==> config.mk <==
export PLATFORM = ihp-sg13g2
export DESIGN_NAME = if_prefetch_buf
export DESIGN_NICKNAME = d
export VERILOG_FILES = /design/src/rtl/if_prefetch_buf.sv
export SDC_FILE = /design/constraint.sdc
export NUM_CORES = 1
export LEC_CHECK = 0
export BUFFER_PORTS_ARGS = -buffer_cell sg13g2_buf_2
export CORE_ASPECT_RATIO = 1.2
export CORE_MARGIN = 20
export CORE_UTILIZATION = 49
export DETAILED_ROUTE_END_ITERATION = 6
export PLACE_DENSITY = 0.72
export SETUP_SLACK_MARGIN = 0.1
export SLEW_MARGIN = 20
export SYNTH_ARGS = -nofsm -noshare
export SYNTH_HDL_FRONTEND = slang
export SYNTH_SLANG_ARGS = --single-unit
==> constraint.sdc <==
create_clock -name clk -period 2.25 [get_ports clk]
set_input_delay 0.45 -clock clk [delete_from_list [all_inputs] [get_ports clk]]
set_output_delay 0.45 -clock clk [all_outputs]
set_load 0.02 [all_outputs]
==> src/rtl/if_prefetch_buf.sv <==
// Instruction prefetch buffer: serves sequential fetches from a small FIFO refilled by a
// single-outstanding memory read port; redirects and kills drop stale words.
module if_prefetch_buf #(
    parameter int unsigned DEPTH = 4,
    parameter int unsigned XLEN  = 32
) (
    input  logic            clk,
    input  logic            rst_n,
    input  logic            if_req_i,
    input  logic [XLEN-1:0] if_addr_i,
    input  logic            if_kill_i,
    output logic            if_ack_o,
    output logic [XLEN-1:0] if_instr_o,
    output logic            if_err_o,
    output logic            mem_req_o,
    output logic [XLEN-1:0] mem_addr_o,
    input  logic            mem_ack_i,
    input  logic [XLEN-1:0] mem_rdata_i,
    input  logic            mem_err_i
);

    localparam int unsigned PTR_W = $clog2(DEPTH);
    localparam int unsigned CNT_W = $clog2(DEPTH + 1);
    localparam logic [XLEN-1:0] NOP = XLEN'(32'h0000_0013);

    typedef enum logic [1:0] {StIdle, StBusy, StDrain} state_e;

    logic [XLEN-1:0]  instr_q [DEPTH];
    logic [DEPTH-1:0] err_q;
    logic [PTR_W-1:0] rd_ptr_q, wr_ptr_q;
    logic [CNT_W-1:0] count_q;
    logic [XLEN-1:0]  head_pc_q, fetch_pc_q;
    logic             pc_vld_q, halt_q;
    state_e           state_q;
    logic             mem_req_q;
    logic [XLEN-1:0]  mem_addr_q;

    logic             empty, hit, wait_pc, redirect, flush, push, pop, space_nxt;
    logic [XLEN-1:0]  new_pc;
    logic [CNT_W-1:0] count_nxt;
    logic             unused_addr_bits;

    assign unused_addr_bits = ^if_addr_i[1:0];

    assign empty    = (count_q == '0);
    assign hit      = if_req_i & ~if_kill_i & ~empty
                      & (if_addr_i[XLEN-1:2] == head_pc_q[XLEN-1:2]);
    // Empty buffer already fetching the requested word: keep waiting, do not restart.
    assign wait_pc  = empty & pc_vld_q & (if_addr_i[XLEN-1:2] == fetch_pc_q[XLEN-1:2]);
    assign redirect = if_req_i & ~if_kill_i & ~hit & ~wait_pc;
    assign flush    = redirect | if_kill_i;
    assign new_pc   = {if_addr_i[XLEN-1:2], 2'b00};

    assign push      = (state_q == StBusy) & mem_ack_i & ~flush;
    assign pop       = hit;
    assign count_nxt = count_q + CNT_W'(push) - CNT_W'(pop);
    assign space_nxt = (count_nxt < CNT_W'(DEPTH));

    assign if_ack_o   = hit;
    assign if_instr_o = empty ? NOP : instr_q[rd_ptr_q];
    assign if_err_o   = ~empty & err_q[rd_ptr_q];
    assign mem_req_o  = mem_req_q;
    assign mem_addr_o = mem_addr_q;

    always_ff @(posedge clk) begin
        if (push) begin
            instr_q[wr_ptr_q] <= mem_rdata_i;
            err_q[wr_ptr_q]   <= mem_err_i;
        end
    end

    always_ff @(posedge clk or posedge rst_n) begin
        if (rst_n) begin
            rd_ptr_q   <= '0;
            wr_ptr_q   <= '0;
            count_q    <= '0;
            head_pc_q  <= '0;
            fetch_pc_q <= '0;
            pc_vld_q   <= 1'b0;
            halt_q     <= 1'b0;
            state_q    <= StIdle;
            mem_req_q  <= 1'b0;
            mem_addr_q <= '0;
        end else begin
            if (flush) begin
                rd_ptr_q <= '0;
                wr_ptr_q <= '0;
                count_q  <= '0;
                if (redirect) begin
                    head_pc_q  <= new_pc;
                    fetch_pc_q <= new_pc;
                    pc_vld_q   <= 1'b1;
                    halt_q     <= 1'b0;
                end else begin
                    pc_vld_q <= 1'b0;
                end
            end else begin
                count_q <= count_nxt;
                if (pop) begin
                    rd_ptr_q  <= rd_ptr_q + 1'b1;
                    head_pc_q <= head_pc_q + XLEN'(4);
                end
                if (push) begin
                    wr_ptr_q   <= wr_ptr_q + 1'b1;
                    fetch_pc_q <= fetch_pc_q + XLEN'(4);
                    if (mem_err_i) halt_q <= 1'b1;
                end
            end

            case (state_q)
                StIdle: begin
                    // A redirect is issued straight away with the new PC.
                    if (redirect) begin
                        state_q    <= StBusy;
                        mem_req_q  <= 1'b1;
                        mem_addr_q <= new_pc;
                    end else if (!if_kill_i && pc_vld_q && !halt_q
                                 && count_q < CNT_W'(DEPTH)) begin
                        state_q    <= StBusy;
                        mem_req_q  <= 1'b1;
                        mem_addr_q <= fetch_pc_q;
                    end
                end
                StBusy: begin
                    if (mem_ack_i) begin
                        if (flush || mem_err_i || !space_nxt) begin
                            state_q   <= StIdle;
                            mem_req_q <= 1'b0;
                        end else begin
                            mem_addr_q <= fetch_pc_q + XLEN'(4);
                        end
                    end else if (flush) begin
                        state_q <= StDrain;
                    end
                end
                StDrain: begin
                    if (mem_ack_i) begin
                        state_q   <= StIdle;
                        mem_req_q <= 1'b0;
                    end
                end
                default: begin
                    state_q   <= StIdle;
                    mem_req_q <= 1'b0;
                end
            endcase
        end
    end

endmodule

* Word level (Yosys, flattened, before mapping)
Memories as Yosys holds them, arrays and structs flattened. Index checks and enable logic that the tools add are counted.
Storage, ports and cells: register bits 112, RAM bits 128, input port bits 70, output and inout bits 67, logic and storage cells 113, memories 1
Operators by class: add/sub/neg operators 6, magnitude comparators 5, equal/unequal tests 12, muxes and demuxes 41, bitwise gates (word level) 16, reductions and logical operators 21
Memory list:
- instr_q | words 4, bits a word 32, read ports 1, clocked after memory_dff 0, wr ports 1, line 28 | logic [XLEN-1:0] instr_q [DEPTH];
Operator list (count):
- $mux W32 | 10
- $add A32 B3 Y32 const B | 2
- $pmux W32 S2 | 1
- $eq A30 B30 Y1 | 2
- $mux W2 | 10
- $mux W1 | 14
- $reduce_and A4 Y1 | 3
- $and A1 B1 Y1 | 10
- $ne A2 B2 Y1 const B | 4
- $reduce_bool A2 Y1 | 4
- $lt A2 B3 Y1 const B | 2
- $lt A3 B3 Y1 const B | 2
- $ne A3 B3 Y1 const B | 2
- $pmux W2 S3 | 1
- $not A1 Y1 | 5
- $add A2 B1 Y2 const B | 2
- $bwmux W4 | 1
- $logic_and A1 B1 Y1 | 4
- $reduce_and A2 Y1 | 2
- $add A3 B1 Y3 | 1
- $logic_not A1 Y1 | 3
- $logic_not A3 Y1 | 1
- $mux W3 | 1
- $ne A3 B2 Y1 const B | 1
- other kinds (12) | 13

* Longest topological paths before layout
Gate-level depths: netlist (run 1).
word-level depth 18, mapped depth 13, depth with buffers taken out 8

* Worst setup path after synthesis (run 1)
OpenSTA, ideal clock, no wires.
path kind input-to-reg, start point input if_addr_i[23], end point register mem_addr_q[18], in the netlist mem_addr_o[18], setup time 0.122 ns, arrival time 1.870 ns, slack 0.258 ns, cell stages on the path 10, cells stage by stage buf_2 > xnor2_1 > nand4_1 > nor4_2 > a221oi_1 > or4_1 > or4_1 > a21oi_2 > buf_8 > mux2_1
Between the ends: cells in the longest elaborated chain, start to end 15, elaborated cells between the ends (all ways) 22
RTL lines:
- start, declared | line 10 | input logic [XLEN-1:0] if_addr_i,
- $eq A30 B30 Y1 | line 47 | & (if_addr_i[XLEN-1:2] == head_pc_q[XLEN-1:2]);
- $and A1 B1 Y1 | line 47
- $not A1 Y1 | line 50 | assign redirect = if_req_i & ~if_kill_i & ~hit & ~wait_pc;
- $and A1 B1 Y1 (2 in a row) | line 50
- $or A1 B1 Y1 | line 51 | assign flush = redirect | if_kill_i;
- $not A1 Y1 | line 54 | assign push = (state_q == StBusy) & mem_ack_i & ~flush;
- $and A1 B1 Y1 | line 54
- $add A3 B1 Y3 | line 56 | assign count_nxt = count_q + CNT_W'(push) - CNT_W'(pop);
- $sub A3 B1 Y3 | line 56
- $lt A3 B3 Y1 | line 57 | assign space_nxt = (count_nxt < CNT_W'(DEPTH));
- $logic_not A1 Y1 | line 126 | if (flush || mem_err_i || !space_nxt) begin
- $logic_or A1 B1 Y1 | line 126
- $ne A2 B2 Y1 (no line)
- $reduce_and A4 Y1 (no line)
- end signal, assigned | line 116 | mem_addr_q <= new_pc;
- end signal, assigned | line 121 | mem_addr_q <= fetch_pc_q;
- end signal, assigned | line 130 | mem_addr_q <= fetch_pc_q + XLEN'(4);
- end, declared | line 36 | logic [XLEN-1:0] mem_addr_q;
Parallel ways exist; a longest one is shown, timed or not. A chain may end at the register's enable or synchronous reset.

* Final worst setup path (run 1)
start point input if_addr_i[6], end point register mem_addr_q[20], in the netlist mem_addr_o[20]
Same word-level chain as after synthesis.

==> flow_summary.toml, run 1 <==
[outcome]
status = "complete, no violations"

[pwr]
p_per_area_nw_per_um2 = 461
p_leak_nw = 1380
ir_worst_vdd_mv = 8.54

[critical_path]
cp_max_fo = 7
worstPathRequired_ns = 2.42
critPathBufInv = 5
start_kind = "input port"
path_class = "in -> reg"
r2r_slack_ns = 0.20
cp.arrival_ns = 2.27
max_stage_delay_ns = 0.23
cp_slowest_cell = "or4_1"
path_cells = "buf_2 -> buf_2 -> xnor2_1 -> nand4_1 -> nor4_2 -> buf_1 -> a21oi_2 -> mux2_1 -> or4_1 -> a21oi_2 -> buf_8 -> buf_1 -> mux2_1"
cp_top_family = "simple AND/OR/NAND/NOR gates"
cp-end-kind = "register"

[timing]
skew_ns = 0.0129
final_hold_viol_count = 0
min_period_over_period_pct = 93.5
worst_slew_margin_rel_pct = 80.9
rsz0062_at_grt = "no"
setup_ws_ns = 0.147
min_period_ns = 2.10
fanout_violations = 0
setup_viol = 0
max_freq_mhz = 476
maxSlewViolCount = 0
tightest_slew_ns = 0.478

[detailed_routing]
drt_iter0_markers = 827
ant_nets = 0
wl_metal4_mm = 4.05
remaining_drc_errors = 0
drt-total-wl_mm = 54.2
num_vias = 11300
vias_per_cell = 6.46
first_pass_iters = 5
wl_per_cell_um = 31.1
dr_wl_metal3_mm = 22.6
wl_metal2_mm = 27.5

[synth]
ys_warn_count = 1
synth_top_cell_by_area = "dfrbpq_1"
ys_seq_area_share_pct = 47.4
synthTopCellsByArea = "dfrbpq_1, mux2_1, mux4_1, xnor2_1, o21ai_1"
syn_area_um2 = 24200
synth_top_flop_cell = "dfrbpq_1"
ys_seq_elements = 234
syn_inst = 1293
synth_cell_types = 37
avgSynthCellArea_um2 = 18.7
synth_top_area_share_pct = 47.4

[place]
dp_hpwl_mm = 42.8
gp_congestion = 0.529
post-place-ws_ns = -0.147
portBuffers = 132
post-place-cells = 1693

[finish]
drive_above_1_share_pct = 16.1
fin_cells = 1745
area_growth_pct = 21.8
nets = 1814
fill_cells = 2405
antenna_cells = 0

[worst_hold_path]
worstHoldPathType = "reg -> reg"

[global_routing]
grt_pass1_wl_mm = 82.0
grt_util_metal4_pct = 0.643
antenna_found_initial = 0
gr-usage-all-layers_pct = 10.3
use_metal3_pct = 15.3
gr-usage-metal2_pct = 26.2
grt_max_degree = 9
gr-total-overflow = 0
grt_pass1_vias = 11300
grt_busiest_layer = "Metal2"

[cts]
clkLatencyLatePin_ns = 0.30
htree_levels = 3
clk_path_buf_depth = 3
cts_tree = "built"
cts_buffers = 39
cts_root_buf = "buf_8"
path_clk_slew_ns = 0.02
hold_buffers = 0
cts_sinks = 234

[die]
fp-row-count = 63
die_w_um = 243
pin_count = 137
die-area_um2 = 68800
die_h_um = 283
taps = 0
core-area_um2 = 48200
start_util_pct = 50.2

[job]
cap_violations = 0
==> synthesized netlist by cell type (5+ instances only) <==
library cell	count
nand2_1	82
mux2_1	166
nand2b_1	19
a22oi_1	38
nand3_1	26
nor3_1	21
a21oi_1	70
and2_1	55
xnor2_1	68
o21ai_1	95
nand4_1	46
and3_1	7
mux4_1	33
nor2b_1	5
a21o_1	19
buf_1	63
a221oi_1	23
and4_1	7
buf_4	13
nor2_1	42
nor4_1	10
dfrbpq_1	234
inv_1	64
or2_1	6
buf_2	40
buf_8	17
==> worst min-delay path: cells and delay by family (launching register included) <==
kind / cells / cell delay, ns
AO/OA/AOI/OAI: 1 / 0.04
flip-flops: 1 / 0.18
AND/OR/NAND/NOR: 1 / 0.03
==> worst paths after layout <==
kind                       cells after the start              to            from
max                                           13  mem_addr_o[20]    if_addr_i[6]
min                                            2          halt_q          halt_q
max reg2reg                                   11  mem_addr_o[20]  fetch_pc_q[21]
min reg2reg                                    2          halt_q          halt_q
max in group asynchronous                      5  mem_addr_o[17]           rst_n
min in group asynchronous                      2      state_q[1]           rst_n
==> cell type report <==
class / count / area [µm²] / area share, %
timing repair buffer: 411 / 3970 / 13.5
inverter: 64 / 350 / 1.19
multi-input combinational: 860 / 11000 / 37.3
sequential: 234 / 11500 / 38.9
clock buffer: 42 / 1710 / 5.80
tie: 134 / 973 / 3.30
==> power breakdown <==
group / total, W / internal [W] / switching (W)
Sequential: 0.00710 / 0.00673 / 0.000375
Combinational: 0.00280 / 0.00143 / 0.00137
Clock: 0.00367 / 0.00242 / 0.00125
==> sequential cells by signal (all words and copies together) (netlist names) <==
signal	cells
mem_req_o	1
mem_addr_o	30
state_q	2
pc_vld_q	1
halt_q	1
rd_ptr_q	2
instr_q	128
err_q	4
head_pc_q	30
wr_ptr_q	2
fetch_pc_q	30
count_q	3
==> per-layer routing <==
layer   share of wire, %  vias up
Metal5                 0        -
Metal4               7.5        0
Metal3                42      515
Metal2                51     5187
Metal1                 -     5579
==> per-stage QoR <==
step                      util (%)  total power (W)  area [µm²]  hold slack (ns)  setup TNS (ns)
final                         61.1           0.0136       29500            0.287               0
after global routing          61.1           0.0141       29500            0.273               0
after CTS                     60.8           0.0136       29300            0.278               0
after detailed placement      57.2          0.00990       27600            0.285           -9.17
after global placement        57.2          0.00982       27600            0.279           -5.68
after floorplan                  -          0.00887       25200            0.262               0
==> timing repair <==
action / in CTS / in global routing
gates cloned: 0 / 0
endpoints found under the setup margin: 5 / 118
setup buffers: 0 / 10
gates resized for setup: 1 / 13
pin swaps: 0 / 22
==> kinds of logic (layout without fill, tap and decap cells) <==
kind of cell / count (synthesis) / after routing / share of synthesized area, %
AND/OR/NAND/NOR: 344 / 344 / 13.0
multiplexers: 199 / 199 / 17.6
XOR/XNOR: 71 / 71 / 4.26
buffers and inverters: 197 / 517 / 7.27
AO/OA/AOI/OAI: 246 / 246 / 10.3
flip-flops: 234 / 234 / 47.4
other: 2 / 134 / 0.0600
==> layout by cell type, fill, tap and decap left out <==
| cell | count |
|---|---|
| a21o_1 | 19 |
| a21oi_1 | 69 |
| a21oi_2 | 2 |
| a221oi_1 | 23 |
| a22oi_1 | 38 |
| and2_1 | 55 |
| and3_1 | 7 |
| and4_1 | 7 |
| buf_1 | 192 |
| buf_16 | 33 |
| buf_2 | 161 |
| buf_4 | 28 |
| buf_8 | 39 |
| dfrbpq_1 | 230 |
| dfrbpq_2 | 4 |
| inv_1 | 63 |
| inv_2 | 1 |
| mux2_1 | 166 |
| mux4_1 | 33 |
| nand2_1 | 82 |
| nand2_2 | 1 |
| nand2b_1 | 19 |
| nand3_1 | 26 |
| nand3b_1 | 3 |
| nand4_1 | 46 |
| nor2_1 | 42 |
| nor2_2 | 3 |
| nor2b_1 | 5 |
| nor3_1 | 20 |
| nor3_2 | 4 |
| nor4_1 | 7 |
| nor4_2 | 5 |
| o21ai_1 | 95 |
| or2_1 | 6 |
| or3_1 | 2 |
| or4_1 | 4 |
| tiehi | 132 |
| tielo | 2 |
| xnor2_1 | 68 |
| xor2_1 | 3 |
(Power assumes the default switching activity.)
==> run 2, diff against run 1 <==
==> constraint.sdc (replaced) <==
create_clock -name clk -period 2.25 [get_ports clk]
set_input_delay 0.45 -clock clk [delete_from_list [all_inputs] [get_ports clk]]
set_output_delay 0.45 -clock clk [all_outputs]
set_load 0.05 [all_outputs]
==> flow_summary.toml, run 2 (synthesis gave the netlist of run 1 again) <==
[cts]
clkLatencyLatePin_ns = 0.30
cts_buffers = 39
hold_buffers = 0
path_clk_slew_ns = 0.03
cts_root_buf = "buf_8"
cts_tree = "built"
htree_levels = 3
clk_path_buf_depth = 3
cts_sinks = 234

[timing]
min_period_ns = 2.11
worst_slew_margin_rel_pct = 82.6
final_hold_viol_count = 0
tns_ns = 0
setup_viol = 0
max_freq_mhz = 473
rsz0062_at_grt = "no"
fanout_violations = 0
hold_slack_ns = 0.302
min_period_over_period_pct = 93.9
skew_ns = 0.0138
tightest_slew_ns = 0.437
maxSlewViolCount = 0

[detailed_routing]
remaining_drc_errors = 0
vias_per_cell = 6.38
wl_per_cell_um = 30.9
first_pass_iters = 4
ant_nets = 0
wl_metal2_mm = 28.2
wl_metal4_mm = 3.40
dr_wl_metal3_mm = 22.5
num_vias = 11200
drt_iter0_markers = 838
drt-total-wl_mm = 54.1

[place]
gp_congestion = 0.525
portBuffers = 132
dp_hpwl_mm = 42.8

[die]
pin_count = 137
die_h_um = 283
core-area_um2 = 48200
die_w_um = 243
taps = 0
fp-row-count = 63
die-area_um2 = 68800
start_util_pct = 50.2

[finish]
layout_common_cells = "dfrbpq_1, buf_1, mux2_1"
fill_cells = 2401
layout_commonest_cell = "dfrbpq_1"
nets = 1817
largest-register = "instr_q"
largest_register_ffs = 128
area_growth_pct = 22.4
drive_above_1_share_pct = 17.1
antenna_cells = 0

[pwr]
p_per_area_nw_per_um2 = 472
p_leak_nw = 1370
ir_worst_vdd_mv = 6.39

[critical_path]
cp_max_fo = 7
start_kind = "input port"
r2r_slack_ns = 0.18
worstPathRequired_ns = 2.42
cp-end-kind = "register"
path_class = "in -> reg"
cp.arrival_ns = 2.28

[global_routing]
grt_pass1_vias = 11200
grt_pass1_wl_mm = 80.8
antenna_found_initial = 0
grt_max_degree = 9
gr-usage-all-layers_pct = 10.1
gr-total-overflow = 0

[job]
cap_violations = 0

[outcome]
status = "complete, no violations"

[worst_hold_path]
worstHoldPathType = "reg -> reg"
[run 2: changes by cell type in the layout (fill, tap and decap cells not counted)]
| cell | previous run | this run |
|---|---|---|
| or3_2 | 0 | 1 |
| buf_8 | 39 | 43 |
| buf_16 | 33 | 35 |
| nor4_1 | 7 | 9 |
| dfrbpq_1 | 230 | 211 |
| buf_1 | 192 | 194 |
| dfrbpq_2 | 4 | 23 |
| or3_1 | 2 | 1 |
| nor3_2 | 4 | 3 |
| buf_4 | 28 | 26 |
| nor4_2 | 5 | 3 |
| buf_2 | 161 | 158 |
| nor3_1 | 20 | 21 |
[run 2: power breakdown]
part / switching [W] / internal, W
clock: 0.00126 / 0.00242
combinational: 0.00170 / 0.00149
sequential: 0.000382 / 0.00674
total: 0.00334 / 0.0107
[run 2: stage by stage]
step / utilization (%) / instance area (µm²) / total power, W / instances / setup slack, ns
floorplan: - / 25200 / 0.00919 / 1425 / 0.256
global placement: 56.9 / 27500 / 0.0101 / 1683 / -0.139
detailed placement: 56.9 / 27500 / 0.0102 / 1683 / -0.144
CTS: 60.5 / 29200 / 0.0139 / 1725 / 0.131
global route: 61.4 / 29600 / 0.0145 / 1748 / 0.0776
finish: 61.4 / 29600 / 0.0140 / 1748 / 0.136
[run 2: critical path, stage by stage]
cell and delay [ns]:
buf_2 0.07, buf_2 0.10, xnor2_1 0.11, nand4_1 0.16, nor4_2 0.22, a221oi_1 0.19
or4_1 0.22, or4_1 0.21, a21oi_2 0.16, buf_8 0.15, buf_8 0.09, mux2_1 0.15
[run 2: repair_timing]
action / in CTS / in global routing
setup buffers: 0 / 23
resized for setup: 0 / 48
setup endpoints to repair: 0 / 95
[run 2: final timing paths]
path / startpoint / to / depth (start not counted)
setup reg to reg: fetch_pc_q[23] / mem_addr_o[15] / 10
min in group asynchronous: rst_n / fetch_pc_q[6] / 2
setup / recovery: if_addr_i[7] / mem_addr_o[15] / 12
hold reg to reg: halt_q / halt_q / 2
hold / removal: halt_q / halt_q / 2
max in group asynchronous: rst_n / mem_addr_o[14] / 5
[run 2: routing by layer]
layer,track usage (%),part of all wire (%)
Metal5,0,0
Metal4,0.625,6.3
Metal3,14.9,42
Metal2,26.1,52
[run 2: final cells by class]
cell class,count,area [µm²],share of cell area (%)
Multi-Input combinational cell,860,11000,37.0
Tie cell,134,973,3.28
Timing Repair Buffer,414,4110,13.9
Sequential cell,234,11500,38.8
Clock buffer,42,1710,5.77
Inverter,64,350,1.18
==> run 3, diff against run 2 <==
Settings changed: CORE_ASPECT_RATIO 1.2 to not set, CORE_MARGIN 20 to 25, PLACE_DENSITY 0.72 to not set, PLACE_DENSITY_LB_ADDON set to 0.1.
==> flow_summary.toml, run 3 (synthesis gave the netlist of run 1 again) <==
[outcome]
status = "complete, no violations"

[finish]
nets = 1813
fill_cells = 2475
fin_cells = 1744
largest-register = "instr_q"
drive_above_1_share_pct = 16.5
layout_common_cells = "dfrbpq_1, buf_1, buf_2"
area_growth_pct = 21.9
antenna_cells = 0
layout_commonest_cell = "dfrbpq_1"
utilization_pct = 60.8
largest_register_ffs = 128

[critical_path]
start_kind = "input port"
cp_max_fo = 6
worstPathRequired_ns = 2.42
max_stage_delay_ns = 0.19
cp_top_family = "simple AND/OR/NAND/NOR gates"
cp_slowest_cell = "or4_1"
cp-end-kind = "register"
critPathBufInv = 6
path_class = "in -> reg"
cp.arrival_ns = 2.25
path_cells = "buf_2 -> buf_1 -> xnor2_1 -> buf_1 -> nand4_1 -> nor4_2 -> a221oi_1 -> buf_4 -> or4_1 -> or4_1 -> a21oi_2 -> buf_8 -> buf_2 -> mux2_1"

[pwr]
power.switching_w = 0.00332
p_per_area_nw_per_um2 = 471
ir_worst_vdd_mv = 18.2
internal-power_w = 0.0106
p_leak_nw = 1390
power_frac_seq_pct = 51.2
combPwrFrac_pct = 22.4
p_sw_share_pct = 23.9
p_clk_share_pct = 26.5
design_power_total_w = 0.0139

[job]
cap_violations = 0

[global_routing]
antenna_found_initial = 0
grt_pass1_vias = 11000
grt_max_degree = 9
gr-total-overflow = 0
grt_pass1_wl_mm = 80.5
gr-usage-all-layers_pct = 9.49

[cts]
hold_buffers = 0
htree_levels = 3
clkLatencyLatePin_ns = 0.30
clk_path_buf_depth = 3
path_clk_slew_ns = 0.02
cts_sinks = 234
cts_buffers = 39
cts_tree = "built"
cts_root_buf = "buf_8"

[die]
die_w_um = 272
taps = 0
start_util_pct = 49.9
die_h_um = 272
die-area_um2 = 74100
pin_count = 137
core-area_um2 = 48500
fp-row-count = 58

[worst_hold_path]
worstHoldPathType = "reg -> reg"

[detailed_routing]
drt-total-wl_mm = 54.5
wl_metal2_mm = 28.1
ant_nets = 0
first_pass_iters = 5
dr_wl_metal3_mm = 24.6
remaining_drc_errors = 0
wl_per_cell_um = 31.3
drt_iter0_markers = 700
wl_metal4_mm = 1.92
vias_per_cell = 6.17
num_vias = 10800

[timing]
min_period_over_period_pct = 92.7
skew_ns = 0.0147
max_freq_mhz = 479
setup_viol = 0
tns_ns = 0
rsz0062_at_grt = "yes"
final_hold_viol_count = 0
maxSlewViolCount = 0
tightest_slew_ns = 0.485
min_period_ns = 2.09
worst_slew_margin_rel_pct = 80.7
fanout_violations = 0
setup_ws_ns = 0.164

[place]
dp_hpwl_mm = 43.4
post-place-ws_ns = -0.115
gp_congestion = 0.534
post-place-cells = 1696
portBuffers = 132
[run 3: area by class of cell]
type / count / area, µm² / area share (%)
Clock buffer: 42 / 1710 / 5.80
Inverter: 64 / 350 / 1.19
Multi-Input combinational cell: 860 / 11000 / 37.3
Sequential cell: 234 / 11500 / 38.9
Tie cell: 134 / 973 / 3.30
Timing Repair Buffer: 410 / 3980 / 13.5
[run 3: metal layers]
metal	part of all wire (%)	GRT usage, %	up-vias
Metal3	45	15.4	266
Metal5	0.0055	0	-
Metal1	-	-	5570
Metal4	3.5	0.363	2
Metal2	51	23.0	4923
[run 3: repair_timing]
item | 4_1_cts | 5_1_grt
setup buffers | 0 | 6
resized for setup | 1 | 13
pin swaps | 0 | 21
endpoints found under the setup margin | 8 | 182
[run 3: stage by stage]
stage,area (µm²),hold WS (ns)
3_3_place_gp,27700,0.290
3_5_place_dp,27700,0.291
4_1_cts,29400,0.270
6_report,29500,0.292
5_1_grt,29500,0.271
2_1_floorplan,25200,0.262
[run 3: worst reg2reg max path: cells and delay by family (launching register included)]
kind	cells	stage delay [ns]
and+or+nand+nor	4	0.77
buffers and inverters	3	0.35
DFF	1	0.24
AOI/OAI and AO/OA	2	0.24
xor gates and xnor gates	1	0.18
muxes	1	0.16
[run 3: power by group through the flow]
| stage | combinational (W) | clock (W) | sequential (W) |
|---|---|---|---|
| final | 0.00311 | 0.00368 | 0.00711 |
| after CTS | 0.00310 | 0.00371 | 0.00711 |
| after floorplan | 0.00178 | 0 | 0.00741 |
| after detailed placement | 0.00309 | 0 | 0.00715 |
| after global routing | 0.00334 | 0.00386 | 0.00719 |
| after global placement | 0.00305 | 0 | 0.00714 |
[run 3: worst paths after layout]
check / startpoint / endpoint / slack, ns / depth (start not counted)
worst min-delay path: halt_q / halt_q / 0.29 / 2
max in group asynchronous: rst_n / head_pc_q[22] / 1.21 / 5
worst max register to register: head_pc_q[24] / mem_addr_o[11] / 0.18 / 11
min in group asynchronous: rst_n / state_q[0] / 0.47 / 2
worst min register to register: halt_q / halt_q / 0.29 / 2
worst max-delay path: if_addr_i[29] / mem_addr_o[11] / 0.16 / 14
